**src/rtl/cpu_pkg.sv**
```systemverilog
// Shared definitions for the CPU memory slice: default widths, loader state
// encoding and a small decode helper.
package cpu_pkg;

  localparam int DEF_ADDR_W = 4;
  localparam int DEF_DATA_W = 8;

  typedef enum logic [1:0] {
    IDLE = 2'd0,
    LOAD = 2'd1,
    DONE = 2'd2
  } load_state_t;

  // CPU strobes only take effect while the loader is not holding the memory.
  function automatic logic strobes_enabled(input load_state_t state);
    return state == IDLE;
  endfunction

endpackage

```
**src/rtl/ram_sp.sv**
```systemverilog
// Single-port RAM: one synchronous write port, combinational read of the
// addressed word. Contents are never reset.
module ram_sp
  import cpu_pkg::*;
#(
  parameter int ADDR_W = DEF_ADDR_W,
  parameter int DATA_W = DEF_DATA_W
) (
  input  logic              clk,
  input  logic              we,
  input  logic [ADDR_W-1:0] addr,
  input  logic [DATA_W-1:0] wdata,
  output logic [DATA_W-1:0] rdata
);

  logic [DATA_W-1:0] mem_r [2**ADDR_W];

  always_ff @(posedge clk) begin
    if (we) begin
      mem_r[addr] <= wdata;
    end
  end

  assign rdata = mem_r[addr];

endmodule

```
**src/rtl/memory_unit.sv**
```systemverilog
// CPU memory unit: MAR, RAM and read register on a shared bus, plus an
// optional external program loader compiled in when PROG_LOADER_EN is defined.
module memory_unit
  import cpu_pkg::*;
#(
  parameter int ADDR_W = DEF_ADDR_W,
  parameter int DATA_W = DEF_DATA_W
) (
  input  logic              clk,
  input  logic              rst,
  input  logic [DATA_W-1:0] bus_in,
  output logic [DATA_W-1:0] bus_out,
  output logic              bus_oe,
  input  logic              nLma,
  input  logic              nLmd,
  input  logic              nLr,
  input  logic              nCE,
  input  logic              prog_mode,
  input  logic              prog_valid,
  input  logic [DATA_W-1:0] prog_data,
  output logic              prog_ready,
  output logic              prog_done,
  output logic [ADDR_W-1:0] mar_out
);

  logic [ADDR_W-1:0] mar_r;
  logic [DATA_W-1:0] rd_q_r;
  load_state_t       state_s;
  logic              cpu_idle_s;
  logic              load_we_s;
  logic [ADDR_W-1:0] load_addr_s;
  logic [DATA_W-1:0] load_data_s;
  logic              ram_we_s;
  logic [ADDR_W-1:0] ram_addr_s;
  logic [DATA_W-1:0] ram_wdata_s;
  logic [DATA_W-1:0] ram_rdata_s;

`ifdef PROG_LOADER_EN
  load_state_t       state_r;
  logic [ADDR_W-1:0] count_r;

  // Loader FSM; an abort or reset keeps already written words, count restarts on entry.
  always_ff @(posedge clk) begin
    if (rst) begin
      state_r <= IDLE;
      count_r <= '0;
    end else begin
      case (state_r)
        IDLE: begin
          if (prog_mode) begin
            state_r <= LOAD;
            count_r <= '0;
          end
        end
        LOAD: begin
          if (prog_valid) begin
            count_r <= count_r + ADDR_W'(1);
          end
          if (!prog_mode) begin
            state_r <= IDLE;
          end else if (prog_valid && (count_r == '1)) begin
            state_r <= DONE;
          end
        end
        DONE: begin
          if (!prog_mode) begin
            state_r <= IDLE;
          end
        end
        default: begin
          state_r <= IDLE;
          count_r <= '0;
        end
      endcase
    end
  end

  assign state_s     = state_r;
  assign load_we_s   = (state_r == LOAD) && prog_valid;
  assign load_addr_s = count_r;
  assign load_data_s = prog_data;
`else
  logic unused_s;

  assign state_s     = IDLE;
  assign load_we_s   = 1'b0;
  assign load_addr_s = '0;
  assign load_data_s = '0;
  assign unused_s    = ^{prog_mode, prog_valid, prog_data};
`endif

  assign cpu_idle_s = strobes_enabled(state_s);

  // RAM port steering: the loader owns address/data while loading.
  always_comb begin
    ram_addr_s  = mar_r;
    ram_wdata_s = bus_in;
    ram_we_s    = 1'b0;
    if (rst) begin
      ram_we_s = 1'b0;
    end else if (state_s == LOAD) begin
      ram_addr_s  = load_addr_s;
      ram_wdata_s = load_data_s;
      ram_we_s    = load_we_s;
    end else if (cpu_idle_s) begin
      ram_we_s = ~nLmd;
    end else begin
      ram_we_s = 1'b0;
    end
  end

  ram_sp #(
    .ADDR_W (ADDR_W),
    .DATA_W (DATA_W)
  ) u_ram (
    .clk   (clk),
    .we    (ram_we_s),
    .addr  (ram_addr_s),
    .wdata (ram_wdata_s),
    .rdata (ram_rdata_s)
  );

  // MAR and read register; rd_q samples the pre-write word (read-before-write).
  always_ff @(posedge clk) begin
    if (rst) begin
      mar_r  <= '0;
      rd_q_r <= '0;
    end else begin
      if (cpu_idle_s && !nLma) begin
        mar_r <= bus_in[ADDR_W-1:0];
      end
      if (cpu_idle_s && !nLr) begin
        rd_q_r <= ram_rdata_s;
      end
    end
  end

  // Bus driver.
  always_comb begin
    bus_out = '0;
    bus_oe  = 1'b0;
    if (cpu_idle_s && !nCE) begin
      bus_out = rd_q_r;
      bus_oe  = 1'b1;
    end else begin
      bus_out = '0;
      bus_oe  = 1'b0;
    end
  end

  assign prog_ready = (state_s == LOAD);
  assign prog_done  = (state_s == DONE);
  assign mar_out    = mar_r;

endmodule
```
**config.mk**
```make
export PLATFORM = ihp-sg13g2
export DESIGN_NAME = memory_unit
export DESIGN_NICKNAME = d
export VERILOG_FILES = /design/src/rtl/cpu_pkg.sv /design/src/rtl/ram_sp.sv /design/src/rtl/memory_unit.sv
export SDC_FILE = /design/constraint.sdc
export NUM_CORES = 1
export LEC_CHECK = 0
export ABC_AREA = 1
export BUFFER_PORTS_ARGS = -buffer_cell sg13g2_buf_2
export CAP_MARGIN = 0
export CORE_MARGIN = 22
export CORE_UTILIZATION = 40
export DETAILED_ROUTE_END_ITERATION = 6
export HOLD_SLACK_MARGIN = 0.03
export PLACE_DENSITY = 0.63
export REMOVE_ABC_BUFFERS = 1
export SYNTH_ARGS = -nofsm -noshare
export SYNTH_HDL_FRONTEND = slang
export SYNTH_SLANG_ARGS = --single-unit
```
**constraint.sdc**
```tcl
create_clock -name clk -period 2.6 [get_ports clk]
set_input_delay 0.52 -clock clk [delete_from_list [all_inputs] [get_ports clk]]
set_output_delay 0.52 -clock clk [all_outputs]
set_load 0.01 [all_outputs]
```
**ihp-sg13g2_excerpts/config.mk**
```make
# Excerpt of ihp-sg13g2/config.mk
# A value set with ?= is a default, which the design's own settings replace.
export DONT_USE_CELLS += \
sg13g2_lgcp_1 \
sg13g2_sighold \
sg13g2_slgcp_1 \
sg13g2_dfrbp_2
export IO_PLACER_V ?= Metal2
export IO_PLACER_H ?= Metal3
export MIN_ROUTING_LAYER    ?= Metal2
export MAX_ROUTING_LAYER    ?= Metal5
```
**ihp-sg13g2_excerpts/tech.lef**
```lef
# Excerpt of ihp-sg13g2/lef/sg13g2_tech.lef
LAYER Metal2
  TYPE ROUTING ;
  DIRECTION VERTICAL ;
  PITCH 0.48 ;
  WIDTH 0.20 ;
END Metal2
LAYER Metal3
  TYPE ROUTING ;
  DIRECTION HORIZONTAL ;
  PITCH 0.42 ;
  WIDTH 0.20 ;
END Metal3
LAYER Metal4
  TYPE ROUTING ;
  DIRECTION VERTICAL ;
  PITCH 0.48 ;
  WIDTH 0.20 ;
END Metal4
LAYER Metal5
  TYPE ROUTING ;
  DIRECTION HORIZONTAL ;
  PITCH 0.42 ;
  WIDTH 0.20 ;
END Metal5
# Excerpt of ihp-sg13g2/lef/sg13g2_stdcell.lef
SITE CoreSite
  CLASS CORE ;
  SIZE 0.48 BY 3.78 ;
END CoreSite
```
**ihp-sg13g2_excerpts/setRC.tcl**
```tcl
# Excerpt of ihp-sg13g2/setRC.tcl
# Resistance in kohm and capacitance in pF, per um of wire. Final timing uses extracted values instead.
set_layer_rc -layer Metal2 -resistance 2.53519E-03 -capacitance 1.69121E-04
set_layer_rc -layer Metal3 -resistance 1.54329E-03 -capacitance 1.82832E-04
set_layer_rc -layer Metal4 -resistance 6.31424E-04 -capacitance 1.66454E-04
set_layer_rc -layer Metal5 -resistance 6.84051E-04 -capacitance 8.57431E-05
set_wire_rc -signal -resistance 2.07259E-03 -capacitance 1.73072E-04
set_wire_rc -clock -resistance 2.48603E-03 -capacitance 1.44812E-04
```
**ihp-sg13g2_excerpts/cells.lib**
```liberty
/* An excerpt, not the whole library; the values are those that the flow read. It holds, for a
   selection of cell families, the type with the most total area after synthesis of run 1. Some
   cells of the worst setup path after synthesis of run 1 are included. Delay tables are given for
   some arcs of that path, cut to the rows and columns near its slews and loads. Other cells,
   attributes and tables are omitted. */
/* ihp-sg13g2/lib/sg13g2_stdcell_typ_1p20V_25C.lib */
library (sg13g2_stdcell_typ_1p20V_25C) {
  delay_model : table_lookup;
  capacitive_load_unit (1,pf);
  leakage_power_unit : "1pW";
  time_unit : "1ns";
  voltage_unit : "1V";
  nom_temperature : 25;
  nom_voltage : 1.2;
  operating_conditions (sg13g2_stdcell_typ_1p20V_25C) {
    process : 1;
    temperature : 25;
    voltage : 1.2;
  }
  lu_table_template (TIMING_DELAY_7x7ds1) {
    variable_1 : input_net_transition;
    variable_2 : total_output_net_capacitance;
  }
  cell (sg13g2_a21oi_1) {
    area : 9.072;
    cell_leakage_power : 114.477;
    pin (Y) {
      direction : "output";
      function : "!((A1*A2)+B1)";
      max_capacitance : 0.3;
    }
    pin (A1) {
      direction : "input";
      capacitance : 0.00301392;
    }
    pin (A2) {
      direction : "input";
      capacitance : 0.00304949;
    }
    pin (B1) {
      direction : "input";
      capacitance : 0.00287829;
    }
  }
  cell (sg13g2_buf_8) {
    area : 23.5872;
    pin (X) {
      direction : "output";
      function : "A";
      max_capacitance : 2.4;
      timing () {
        related_pin : "A";
        timing_sense : positive_unate;
        timing_type : combinational;
        cell_fall (TIMING_DELAY_7x7ds1) {
          index_1 ("0.0186, 0.0966");
          index_2 ("0.001, 0.1872");
          values ( \
            "0.0630408, 0.128584", \
            "0.100198, 0.166951" \
          );
        }
      }
    }
    pin (A) {
      direction : "input";
      capacitance : 0.00856578;
    }
  }
  cell (sg13g2_dfrbpq_1) {
    area : 48.9888;
    cell_leakage_power : 510.516;
    pin (Q) {
      direction : "output";
      function : "IQ";
      max_capacitance : 0.3;
    }
    pin (CLK) {
      direction : "input";
      capacitance : 0.00276968;
    }
    pin (D) {
      direction : "input";
      capacitance : 0.00141962;
    }
    pin (RESET_B) {
      direction : "input";
      capacitance : 0.00508666;
    }
    ff (IQ,IQN) {
      clear : "RESET_B'";
      clocked_on : "CLK";
      next_state : "D";
    }
  }
  cell (sg13g2_nand2_1) {
    area : 7.2576;
    cell_leakage_power : 81.2456;
    pin (Y) {
      direction : "output";
      function : "!(A*B)";
      max_capacitance : 0.3;
    }
    pin (A) {
      direction : "input";
      capacitance : 0.00288593;
    }
    pin (B) {
      direction : "input";
      capacitance : 0.00297812;
    }
  }
  cell (sg13g2_nand2_2) {
    area : 10.8864;
    pin (Y) {
      direction : "output";
      function : "!(A*B)";
      max_capacitance : 0.6;
      timing () {
        related_pin : "A";
        timing_sense : negative_unate;
        timing_type : combinational;
        cell_fall (TIMING_DELAY_7x7ds1) {
          index_1 ("0.0966, 0.174, 0.3294");
          index_2 ("0.001, 0.0468");
          values ( \
            "0.0486642, 0.169885", \
            "0.0604594, 0.205843", \
            "0.0763355, 0.262417" \
          );
        }
      }
    }
    pin (A) {
      direction : "input";
      capacitance : 0.00559162;
    }
    pin (B) {
      direction : "input";
      capacitance : 0.00571313;
    }
  }
  cell (sg13g2_nor2_1) {
    area : 7.2576;
    cell_leakage_power : 82.9235;
    pin (Y) {
      direction : "output";
      function : "!(A+B)";
      max_capacitance : 0.3;
      timing () {
        related_pin : "B";
        timing_sense : negative_unate;
        timing_type : combinational;
        cell_rise (TIMING_DELAY_7x7ds1) {
          index_1 ("0.0186, 0.0966");
          index_2 ("0.001, 0.0234, 0.039");
          values ( \
            "0.0354437, 0.167884, 0.257977", \
            "0.0583183, 0.203188, 0.293381" \
          );
        }
      }
    }
    pin (A) {
      direction : "input";
      capacitance : 0.00304068;
    }
    pin (B) {
      direction : "input";
      capacitance : 0.00291906;
    }
  }
  cell (sg13g2_o21ai_1) {
    area : 9.072;
    cell_leakage_power : 126.64;
    pin (Y) {
      direction : "output";
      function : "!((A1+A2)*B1)";
      max_capacitance : 0.3;
      timing () {
        related_pin : "A2";
        timing_sense : negative_unate;
        timing_type : combinational;
        cell_rise (TIMING_DELAY_7x7ds1) {
          index_1 ("0.0186, 0.0966");
          index_2 ("0.001, 0.0234");
          values ( \
            "0.0584838, 0.216364", \
            "0.0878974, 0.251992" \
          );
        }
      }
    }
    pin (A1) {
      direction : "input";
      capacitance : 0.00337155;
    }
    pin (A2) {
      direction : "input";
      capacitance : 0.0033406;
    }
    pin (B1) {
      direction : "input";
      capacitance : 0.00320963;
    }
  }
}
```
; After elaboration in Yosys (flattened, before gate mapping)
; Memories as Yosys holds them, arrays and structs flattened. A register that Yosys moved wholly into a read port is not among the register bits.
; Cells that the tools add are included.
[word_totals]
in_bits = 24
register_bits = 4
mem_bits_rw = 128
out_inout_bits = 15
elab_cells = 9
mem_count = 1
[memory_table]
columns = memory, depth, word_bits, rd, rd_ports_with_merged_regs, wr, line
row1 = u_ram.mem_r, 16, 8, 1, 1, 1, ram_sp.sv:16  ; logic [DATA_W-1:0] mem_r [2**ADDR_W];
[op_classes]
reduce_logical = 1
muxes = 5
n_bitwise = 1
[ops]
columns = operator, count
row1 = $mux 8, 1
row2 = $mux 1, 4
row3 = $logic_not 1->1, 1
row4 = $not 1->1, 1

; Depth between registers and ports, before layout
; Gate-level depths: netlist of run 1.
[depth]
depth_word = 4
ltp_mapped = 11
mapped_depth_nobuf = 10

; Hierarchy
; From an unflattened synthesis of run 1, not the netlist that was laid out.
[hier_totals]
hier_cells = 859
hier_area_um2 = 12931.2
[modules_own_cells]
columns = module, n_inst, area_each_um2, seq_area_each_um2, cells_each
row1 = ram_sp, 1, 11555.9, 6270.6, 755
row2 = memory_unit, 1, 1375.3, 587.9, 104

; Worst setup path before layout of run 1
; Ideal clock, no wire load.
[synth_path]
kind = in2reg
startpoint = input rst
endpoint = memory u_ram.mem_r[10][5] (netlist bit)
setup_slack_ps = 1322
n_path_buf = 2
stages = 7
t_arrival_ps = 1149
required_ps = 2471
setup_time_ps = 129
path_cell_list = buf_8 -> nor2_1 -> inv_2 -> nor2_2 -> nand2_2 -> buf_4 -> o21ai_1
[synth_via]
elab_chain_len = 3
[synth_lines]
columns = item, line
row1 = "start, declared", memory_unit.sv:10  ; input logic rst,
row2 = $mux 1, memory_unit.sv:99  ; if (rst) begin
row3 = $mux 1, ram_sp.sv:19  ; if (we) begin
row4 = $mux 1 (implied by the code), ram_sp.sv:20  ; mem_r[addr] <= wdata;
row5 = "end, declared", ram_sp.sv:16
; Every way passes these cells.

; The excerpt's cells in the synthesized netlist of run 1
[synth_cell_usage]
columns = cell, count, total_area_um2
row1 = dfrbpq_1, 140, 6858.4
row2 = nand2_1, 209, 1516.8
row3 = o21ai_1, 108, 979.8
row4 = nor2_1, 94, 682.2
row5 = a21oi_1, 38, 344.7
row6 = buf_8, 10, 235.9
row7 = nand2_2, 16, 174.2
row8 = types not in the excerpt (15), 179, 1670.5
row9 = total, 794, 12462.5

; Worst setup path after synthesis of run 1, arc by arc
; Ideal clock, no wire load.
[synth_launch]
kind = in2reg
port_arrival_ns = 0.5200
[synth_arcs]
columns = cell, pins, edges, in_slew_ns, fanout, load_pF, arc_delay_ns, t_out_ns
row1 = buf_8, A->X, fall->fall, 0.0000, 10, 0.0281, 0.0637, 0.5837
row2 = nor2_1, B->Y, fall->rise, 0.0255, 2, 0.0115, 0.0998, 0.6835
row3 = inv_2, A->Y, rise->fall, 0.1122, 3, 0.0164, 0.0656, 0.7490
row4 = nor2_2, B->Y, fall->rise, 0.0466, 4, 0.0227, 0.1093, 0.8584
row5 = nand2_2, A->Y, rise->fall, 0.1134, 7, 0.0206, 0.1054, 0.9638
row6 = buf_4, A->X, fall->fall, 0.0858, 10, 0.0309, 0.1157, 1.0795
row7 = o21ai_1, A2->Y, fall->rise, 0.0400, 1, 0.0014, 0.0695, 1.1489
[synth_path_end]
t_arrival_ns = 1.1489
required_ns = 2.4708
setup_slack_ns = 1.3218

==> results of run 1 <==
final cells by class:
| class | count | share of cell area (%) |
|---|---|---|
| Sequential cell | 140 | 45.2 |
| Multi-Input combinational cell | 567 | 31.1 |
| Clock buffer | 49 | 9.91 |
| Tie cell | 142 | 6.79 |
| Timing Repair Buffer | 104 | 5.28 |
| Inverter | 35 | 1.33 |
| Clock inverter | 12 | 0.430 |
worst paths after layout:
kind | from | to | slack [ns] | cells after the start
hold reg to reg | u_ram.mem_r[11][7] | u_ram.mem_r[11][7] | 0.29 | 2
setup reg to reg | mar_out[0] | rd_q_r[3] | 0.80 | 13
hold / removal | u_ram.mem_r[11][7] | u_ram.mem_r[11][7] | 0.29 | 2
setup / recovery | mar_out[0] | rd_q_r[3] | 0.80 | 13
cells in the mapped netlist (3+ instances only):
master | n | area share (%)
sg13g2_nor2_1 | 94 | 5.5
sg13g2_inv_2 | 3 | 0.17
sg13g2_nand2_2 | 16 | 1.4
sg13g2_a21oi_1 | 38 | 2.8
sg13g2_inv_1 | 31 | 1.4
sg13g2_nand3_1 | 40 | 2.9
sg13g2_nand2_1 | 209 | 12
sg13g2_o21ai_1 | 108 | 7.9
sg13g2_dfrbpq_1 | 140 | 55
sg13g2_nor2b_1 | 24 | 1.7
sg13g2_buf_1 | 21 | 1.2
sg13g2_a21oi_2 | 6 | 0.70
sg13g2_buf_2 | 4 | 0.29
sg13g2_buf_4 | 14 | 1.6
sg13g2_nor2_2 | 15 | 1.3
sg13g2_a22oi_1 | 16 | 1.4
sg13g2_buf_8 | 10 | 1.9
power by group through the flow:
stage	logic, mW	clock network (mW)	registers (mW)
global route	0.634	2.75	3.56
global placement	0.531	0	3.55
detailed placement	0.546	0	3.56
finish	0.549	2.62	3.53
CTS	0.550	2.64	3.53
floorplan	0.377	0	3.52
cells by family (layout without fill, tap and decap cells):
kind of cell	Yosys count	in the layout	share of synthesized area, %
AND/OR/NAND/NOR	399	399	25.1
flip-flops	140	140	55.0
buffers and inverters	85	200	7.02
AO/OA/AOI/OAI	168	168	12.7
other	2	142	0.116
state kept, by name, summed over array words and instances (netlist names):
signal / cells
rd_q_r: 8
u_ram.mem_r: 128
mar_out: 4
worst max-delay path: stages (launching register included):
cell,delay [ns]
sg13g2_dfrbpq_1,0.29
sg13g2_inv_2,0.12
sg13g2_buf_1,0.21
sg13g2_nor2_2,0.18
sg13g2_buf_1,0.22
sg13g2_buf_1,0.23
sg13g2_nand2_1,0.09
sg13g2_nand2_1,0.05
sg13g2_nor2_1,0.04
sg13g2_nor2_1,0.07
sg13g2_nor2_1,0.05
sg13g2_nand2_1,0.04
sg13g2_nor2b_1,0.05
sg13g2_nor2b_1,0.05
per-layer routing:
metal	track usage, %	vias up	wire (um)
Metal1	-	3045	-
Metal2	16.6	2460	12600
Metal3	11.0	77	10600
Metal4	0	2	571
Metal5	0	-	7
==> impl_metrics.csv, run 1 <==
group,metric,value,unit
global_routing,grt_antenna_before_repair,0,
floorplan,design.core.area,0.0306,mm2
routing,wire_per_inst,22.6,um
power,fin_total_pwr,6.70,mW
power,power_frac_clock,39.1,%
power,p_switching,1.24,mW
setup_path,cp_data_arrival_time,2.05,ns
timing,final_period_minus_worst_setup_slack,1.80,ns
floorplan,floorplan.rows,46,
timing,report.final.slew_viol_count,0,
floorplan,number_of_tap_cells_inserted,0,
layout,footprint_of_the_multi_input_gates,0.00472,mm2
setup_path,critical_path_required,2.85,ns
placed_design,detailedPlacementHpwl,17700,um
floorplan,full_die_area,0.0486,mm2
timing,fin_ws,0.800,ns
power,cellInternalPower,5.46,mW
yosys,synthesis.area_per_instance,15.7,um2
placed_design,dpl_cell_area,0.0136,mm2
timing,hold_viol,0,
yosys,synthDistinctLibCells,22,
setup_path,criticalPathCategory,"reg2reg",
yosys,yosys_warnings,1,
placed_design,post-place-cells,988,
timing,grt_setup_unrepaired,"false",
timing,tightestPinTransition,0.308,ns
global_routing,pin_count_of_the_biggest_net_entering_global_routing,17,
layout,final_cells,1049,
layout,layout.cells.most_common,"sg13g2_nand2_1",
power,static-leakage-power,1040,nW
global_routing,total_routing_usage_reported_by_global_routing,6.74,%
yosys,netlist_area,0.0125,mm2
routing,drtAntennaViolNets,0,
hold_path,worst_hold_path_type,"reg2reg",
yosys,dominantRegCellSynth,"sg13g2_dfrbpq_1",
status,outcome,"complete, but fails checks",
yosys,yosys_register_bits,140,
yosys,synth-seq-area-share,55.0,%
placed_design,port-buffer-count,26,
routing,viasPerCell,5.32,
clock_network,cts_buffer_depth,3,
layout,nets,1063,
power,p_sw_share,18.5,%
routing,detail_route.wirelength,23700,um
floorplan,initial_utilization,40.7,%
timing,drv_fanout,1,
floorplan,io_pins,39,
layout,number_of_antenna_cells_inserted,0,
setup_path,setup.worst_path.end_class,"register",
global_routing,overflow,0,
routing,drtPass1Iterations,4,
layout,design_area,0.0152,mm2
global_routing,number_of_global_route_vias_before_repair,5734,
floorplan,chipWidth,221,um
power,power.share.combinational,8.2,%
clock_network,cts-hold-fix-buffers,0,
placed_design,placement.setup.worst_slack,0.820,ns
timing,timing_limited_maximum_frequency,556,MHz
clock_network,numCtsBuffers,49,
routing,first_iter_violations,198,
layout,drive_gt1_share,11.2,%
yosys,post_synth_inst_count,794,
clock_network,clock_latency,0.38,ns
layout,filler_cell_count,1826,
timing,setup-violations-final,0,
power,power_per_cell_area,442,mW/mm2
global_routing,global_route_wire_length_before_repair,37000,um
routing,drcViolationCount,0,
setup_path,worst-path-max-fanout,7,
layout,layout.area.seq,0.00686,mm2
clock_network,cts_tree,"done",
routing,dr_total_vias,5584,
power,pwr-share-seq,52.7,%
timing,max-slew-margin-rel,87.7,%
layout,layout.cells.most_common_list,"209 x sg13g2_nand2_1, 140 x sg13g2_dfrbpq_1, 140 x sg13g2_tiehi",
clock_network,cts_resized,0,
placed_design,gp_congestion,0.466,
timing,totalNegativeSetupSlack,0,ns
clock_network,clockRootBuffer,"sg13g2_buf_8",
clock_network,postCtsSetupRepairBufs,0,
timing,fin_skew,0.0122,ns
power,ir_worst_vdd,0.0110,V
clock_network,clk_pin_slew,0.03,ns
floorplan,floorplan.die.height,221,um
timing,final.hold.worst_slack,0.286,ns
clock_network,htreeDepth,5,
run,cap_violations,0,
status,failed_checks,"max-fanout violations",
setup_path,worstSetupStartpointType,"register",
timing,timing.final.crit_share,69.2,%
layout,area_growth_syn_to_layout,21.8,%
clock_network,numClockSinks,140,
layout,finish.utilization,49.5,%
(Power assumes the default switching activity.)
==> run 2: changes to the inputs <==
PLACE_DENSITY = 0.65   (was 0.63)
clock period = 1.5 ns   (was 2.6 ns; I/O delays follow)
==> run 2 against run 1 <==
Compared with the run above:
- the flow still finishes with violations (max-fanout violations)
- global-route usage rose by 0.090 points
- core utilization increased by 0.47 points
- sequential cell count did not move
- critical endpoint unchanged
- largest cell class unchanged
==> impl_metrics.csv, run 2 (synthesis gave the netlist of run 1 again) <==
group,metric,value,unit
routing,dr_total_vias,5635,
floorplan,floorplan.rows,46,
global_routing,global_route_wire_length_before_repair,37800,um
timing,setup-violations-final,0,
timing,tightestPinTransition,0.249,ns
layout,filler_cell_count,1824,
timing,totalNegativeSetupSlack,0,ns
layout,number_of_antenna_cells_inserted,0,
routing,drtAntennaViolNets,0,
timing,fin_ws,0.129,ns
global_routing,overflow,0,
placed_design,placement.setup.worst_slack,0.101,ns
placed_design,port-buffer-count,26,
global_routing,gr-usage-metal4,0.0458,%
global_routing,grt_antenna_before_repair,0,
global_routing,grt-busiest-layer,"Metal2",
hold_path,worst_hold_path_type,"in2reg",
routing,detail_route.wirelength,24000,um
timing,hold_viol,0,
layout,largest_register_ffs,128,
setup_path,worst-path-max-fanout,8,
clock_network,cts-hold-fix-buffers,0,
placed_design,gp_congestion,0.466,
layout,layout.cells.most_common_list,"209 x sg13g2_nand2_1, 140 x sg13g2_dfrbpq_1, 140 x sg13g2_tiehi",
timing,report.final.slew_viol_count,0,
global_routing,grtUsagemetal3,11.4,%
setup_path,cp_data_arrival_time,1.62,ns
global_routing,number_of_global_route_vias_before_repair,5866,
timing,max-slew-margin-rel,90.1,%
clock_network,numCtsBuffers,49,
placed_design,detailedPlacementHpwl,18100,um
layout,drive_gt1_share,11.9,%
clock_network,clockRootBuffer,"sg13g2_buf_8",
clock_network,cts_resized,0,
clock_network,htreeDepth,5,
routing,first_iter_violations,256,
timing,grt_setup_unrepaired,"false",
floorplan,initial_utilization,40.7,%
routing,drtPass1Iterations,4,
setup_path,criticalPathCategory,"reg2reg",
setup_path,setup.worst_path.end_class,"register",
layout,layout.cells.most_common,"sg13g2_nand2_1",
floorplan,floorplan.die.height,221,um
floorplan,io_pins,39,
power,power_per_cell_area,760,mW/mm2
status,failed_checks,"max-fanout violations",
global_routing,total_routing_usage_reported_by_global_routing,6.83,%
clock_network,cts_tree,"done",
setup_path,critical_path.max_stage_delay,0.33,ns
power,ir_worst_vdd,0.0124,V
run,cap_violations,0,
setup_path,worstSetupStartpointType,"register",
routing,viasPerCell,5.31,
timing,final_period_minus_worst_setup_slack,1.37,ns
timing,timing.final.crit_share,91.4,%
timing,drv_fanout,1,
routing,drcViolationCount,0,
setup_path,path_cells,"nor2_2 -> buf_2 -> buf_1 -> nand2_1 -> nand2_1 -> nor2_1 -> nor2_1 -> nor2_1 -> nand2_1 -> nor2b_1 -> nor2b_1",
layout,nets,1076,
global_routing,metal2_usage,16.5,%
clock_network,clock_latency,0.37,ns
floorplan,chipWidth,221,um
floorplan,design.core.area,0.0306,mm2
clock_network,clk_pin_slew,0.03,ns
floorplan,number_of_tap_cells_inserted,0,
layout,largest-register,"u_ram.mem_r",
layout,area_growth_syn_to_layout,22.9,%
routing,wire_per_inst,22.6,um
timing,timing_limited_maximum_frequency,729,MHz
global_routing,pin_count_of_the_biggest_net_entering_global_routing,17,
timing,fin_skew,0.00500,ns
status,outcome,"complete, but fails checks",
layout,finish.utilization,50.0,%
setup_path,critPathSlowestCell,"sg13g2_dfrbpq_1",
floorplan,full_die_area,0.0486,mm2
clock_network,cts_buffer_depth,3,
layout,footprint_of_the_multi_input_gates,0.00472,mm2
placed_design,dpl_cell_area,0.0137,mm2
layout,design_area,0.0153,mm2
layout,layout.area.seq,0.00686,mm2
power,static-leakage-power,1030,nW
clock_network,numClockSinks,140,
setup_path,critical_path_required,1.75,ns
clock_network,postCtsSetupRepairBufs,0,
-- run 2: cell count changes in the layout (fill, tap and decap cells not counted) --
cell          previous run  this run
sg13g2_buf_1            78        82
sg13g2_buf_2            26        32
sg13g2_buf_8            33        35
sg13g2_buf_4             0         1
-- run 2: path summary, 6_finish.rpt --
| path | slack [ns] | depth (start not counted) | endpoint | start |
|---|---|---|---|---|
| worst max-delay path | 0.13 | 11 | rd_q_r[3] | mar_out[1] |
| worst min-delay path | 0.13 | 3 | mar_out[2] | bus_in[2] |
| worst max register to register | 0.13 | 11 | rd_q_r[3] | mar_out[1] |
| worst min register to register | 0.28 | 2 | u_ram.mem_r[7][1] | u_ram.mem_r[7][1] |
-- run 2: per-layer routing --
metal   wire (um)  vias to the layer above
Metal1          -                     3069
Metal2      12800                     2515
Metal3      10900                       51
Metal4        315                        0
Metal5          0                        -
-- run 2: layout make-up --
| class | instances | area share, % |
|---|---|---|
| clock buffer | 49 | 9.82 |
| clock inverter | 12 | 0.426 |
| inverter | 35 | 1.31 |
| multi-input combinational | 567 | 30.8 |
| sequential | 140 | 44.8 |
| tie | 142 | 6.73 |
| timing repair buffer | 117 | 6.18 |
-- run 2: metrics by stage --
stage | std cells | power, mW | hold WS, ns
floorplan | 884 | 6.76 | 0.268
global placement | 1000 | 7.09 | 0.277
detailed placement | 1000 | 7.13 | 0.281
CTS | 1061 | 11.7 | 0.119
global route | 1062 | 12.1 | 0.119
finish | 1062 | 11.6 | 0.135
-- run 2: worst max-delay path: cells and delay by family (launching register included) --
family / cells / cell delay (ns)
buf+inv: 2 / 0.29
flops: 1 / 0.33
simple gates: 9 / 0.64
-- run 2: where the power goes --
group | total (mW) | internal [mW] | switching [mW]
sequential | 6.13 | 5.91 | 0.217
clock | 4.55 | 3.18 | 1.37
combinational | 0.974 | 0.382 | 0.591
==> run 3: changes to the inputs <==
CORE_UTILIZATION = 55   (was 40)
PLACE_DENSITY = 0.84   (was 0.65)
SYNTH_HIERARCHICAL = 1   (was not set)
==> run 3 against run 2 <==
Compared with the run above:
- the flow still finishes with violations (max-fanout violations)
- cell area rose by 3.5%
- power rose by 1.8%
- first-iteration DRC count rose by 48%
- fmax fell by 4.4%
- clock skew rose by 0.00097 ns
- area after synthesis rose by 3.8%
- sequential power rose by 2%
- die area fell by 20%
- synthesized cell count rose by 8.2%
- critical path depth did not move
- largest cell class unchanged
- largest power group unchanged
==> impl_metrics.csv, run 3 <==
group,metric,value,unit
floorplan,floorplan.rows,40,
yosys,netlist_area,0.0129,mm2
status,failed_checks,"max-fanout violations",
layout,area_growth_syn_to_layout,22.6,%
global_routing,global_route_wire_length_before_repair,38700,um
floorplan,number_of_tap_cells_inserted,0,
timing,max-slew-margin-rel,88.2,%
yosys,synth.top_cells.by_count,"245 x sg13g2_nand2_1, 140 x sg13g2_dfrbpq_1, 124 x sg13g2_nor2_1",
layout,final_cells,1125,
routing,viasPerCell,5.42,
clock_network,clock_latency,0.37,ns
power,power_per_cell_area,748,mW/mm2
timing,report.final.slew_viol_count,0,
power,ir_worst_vdd,0.0132,V
status,outcome,"complete, but fails checks",
layout,drive_gt1_share,13.4,%
yosys,post-synth-top-area-cell,"sg13g2_dfrbpq_1",
clock_network,numClockSinks,140,
timing,final.hold.worst_slack,0.140,ns
layout,nets,1139,
timing,setup-violations-final,0,
yosys,yosys-mux-area-fraction,0,%
timing,tightestPinTransition,0.296,ns
timing,fin_ws,0.0665,ns
layout,finish.utilization,68.5,%
layout,layout.cells.most_common_list,"245 x sg13g2_nand2_1, 140 x sg13g2_tiehi, 139 x sg13g2_dfrbpq_1",
yosys,dominantRegCellSynth,"sg13g2_dfrbpq_1",
timing,totalNegativeSetupSlack,0,ns
yosys,yosys_warnings,4,
routing,drtAntennaViolNets,0,
power,static-leakage-power,552,nW
routing,drtPass1Iterations,4,
floorplan,chipWidth,197,um
run,cap_violations,0,
setup_path,cp_data_arrival_time,1.68,ns
yosys,synthDistinctLibCells,23,
placed_design,detailedPlacementHpwl,17800,um
hold_path,worst_hold_path_type,"in2reg",
routing,first_iter_violations,378,
layout,number_of_antenna_cells_inserted,0,
routing,dr_total_vias,6100,
placed_design,placement.setup.worst_slack,0.0365,ns
global_routing,number_of_global_route_vias_before_repair,6112,
setup_path,criticalPathCategory,"reg2reg",
clock_network,numCtsBuffers,49,
clock_network,cts-hold-fix-buffers,0,
timing,final_period_minus_worst_setup_slack,1.43,ns
global_routing,grt_antenna_before_repair,0,
clock_network,clk_pin_slew,0.02,ns
setup_path,worst-path-max-fanout,7,
floorplan,io_pins,39,
yosys,synth_comb_area_leader,"simple AND/OR/NAND/NOR gates",
power,fin_total_pwr,11.9,mW
timing,drv_fanout,1,
routing,drcViolationCount,0,
clock_network,clockRootBuffer,"sg13g2_buf_8",
floorplan,design.core.area,0.0232,mm2
timing,timing.final.crit_share,95.6,%
yosys,yosys_register_bits,140,
clock_network,htreeDepth,5,
yosys,yosysMostFrequentCell,"sg13g2_nand2_1",
setup_path,critical_path_required,1.75,ns
yosys,ys_top_cells_by_area,"sg13g2_dfrbpq_1 53%, sg13g2_nand2_1 14%, sg13g2_nor2_1 7.0%, sg13g2_o21ai_1 5.6%, sg13g2_nand3_1 4.6%",
setup_path,worstSetupStartpointType,"register",
layout,largest-register,"u_ram/mem_r",
placed_design,gp_congestion,0.535,
layout,design_area,0.0159,mm2
placed_design,post-place-cells,1062,
global_routing,pin_count_of_the_biggest_net_entering_global_routing,17,
placed_design,dpl_cell_area,0.0143,mm2
layout,largest_register_ffs,128,
global_routing,total_routing_usage_reported_by_global_routing,8.62,%
floorplan,full_die_area,0.0389,mm2
yosys,xor_and_xnor_fraction_of_the_mapped_netlist_area,0,%
layout,layout.cells.most_common,"sg13g2_nand2_1",
floorplan,initial_utilization,55.9,%
global_routing,overflow,0,
yosys,synth_simple_gate_area_share,30.2,%
floorplan,floorplan.die.height,197,um
timing,hold_viol,0,
placed_design,port-buffer-count,26,
clock_network,cts_tree,"done",
yosys,yosysTopAreaCellShare,53.0,%
yosys,synthesis.area_per_instance,15.1,um2
routing,detail_route.wirelength,24300,um
yosys,synth_compound_gate_area_share,9.23,%
setup_path,setup.worst_path.end_class,"register",
yosys,post_synth_inst_count,859,
yosys,synth-seq-area-share,53.0,%
routing,wire_per_inst,21.6,um
timing,fin_skew,0.00597,ns
clock_network,cts_buffer_depth,3,
timing,timing_limited_maximum_frequency,698,MHz
[run 3: where the power goes]
group          switching, mW  internal, mW  total (mW)
Combinational          0.641         0.423        1.06
Clock                   1.37          3.18        4.55
Sequential             0.246          6.00        6.24
Total                   2.25          9.60        11.9
[run 3: routing by layer]
metal   routed length (um)  track usage, %  vias to the layer above  share of wire (%)
Metal1                   -               -                     3225                  -
Metal2               12800            21.9                     2705                 52
Metal3               10600            13.5                      170                 43
Metal4                 997          0.0805                        0                4.1
Metal5                   0               0                        -                  0
[run 3: worst max-delay path, stage by stage (launching register included)]
cell and delay [ns]:
sg13g2_dfrbpq_1 0.26, sg13g2_buf_1 0.22, sg13g2_buf_1 0.19, sg13g2_nand3_1 0.12
sg13g2_nand2_1 0.08, sg13g2_nor2_1 0.05, sg13g2_nor2b_1 0.13, sg13g2_nor2_1 0.07
sg13g2_nand2_1 0.05, sg13g2_inv_1 0.04, sg13g2_nand2_2 0.03, sg13g2_nor2b_2 0.08
[run 3: area by class of cell]
class                           instances  area, um2
Multi-Input combinational cell        620       5090
Sequential cell                       140       6860
Inverter                               44        310
Fill cell                            1141       7300
Tie cell                              142       1030
Timing Repair Buffer                  118        989
Clock buffer                           49       1500
Clock inverter                         12       65.3
[run 3: path summary, 6_finish.rpt]
check / start / endpoint / slack (ns) / depth (start not counted)
max reg2reg: mar_out[1] / rd_q_r[1] / 0.07 / 11
min: nLr / rd_q_r[4] / 0.14 / 4
max: mar_out[1] / rd_q_r[1] / 0.07 / 11
min reg2reg: u_ram/mem_r[15][1] / u_ram/mem_r[15][1] / 0.29 / 2
[run 3: kinds of logic (layout without fill, tap and decap cells)]
| logic type | after synthesis | after routing |
|---|---|---|
| AOI/OAI and AO/OA | 128 | 128 |
| buffers and inverters | 96 | 223 |
| DFF | 140 | 140 |
| other | 3 | 142 |
| and+or+nand+nor | 492 | 492 |
[run 3: repair_timing]
item                                    4_1_cts  5_1_grt
setup buffers                                 0        2
endpoints found under the setup margin        0       29
gates resized for setup                       0        2
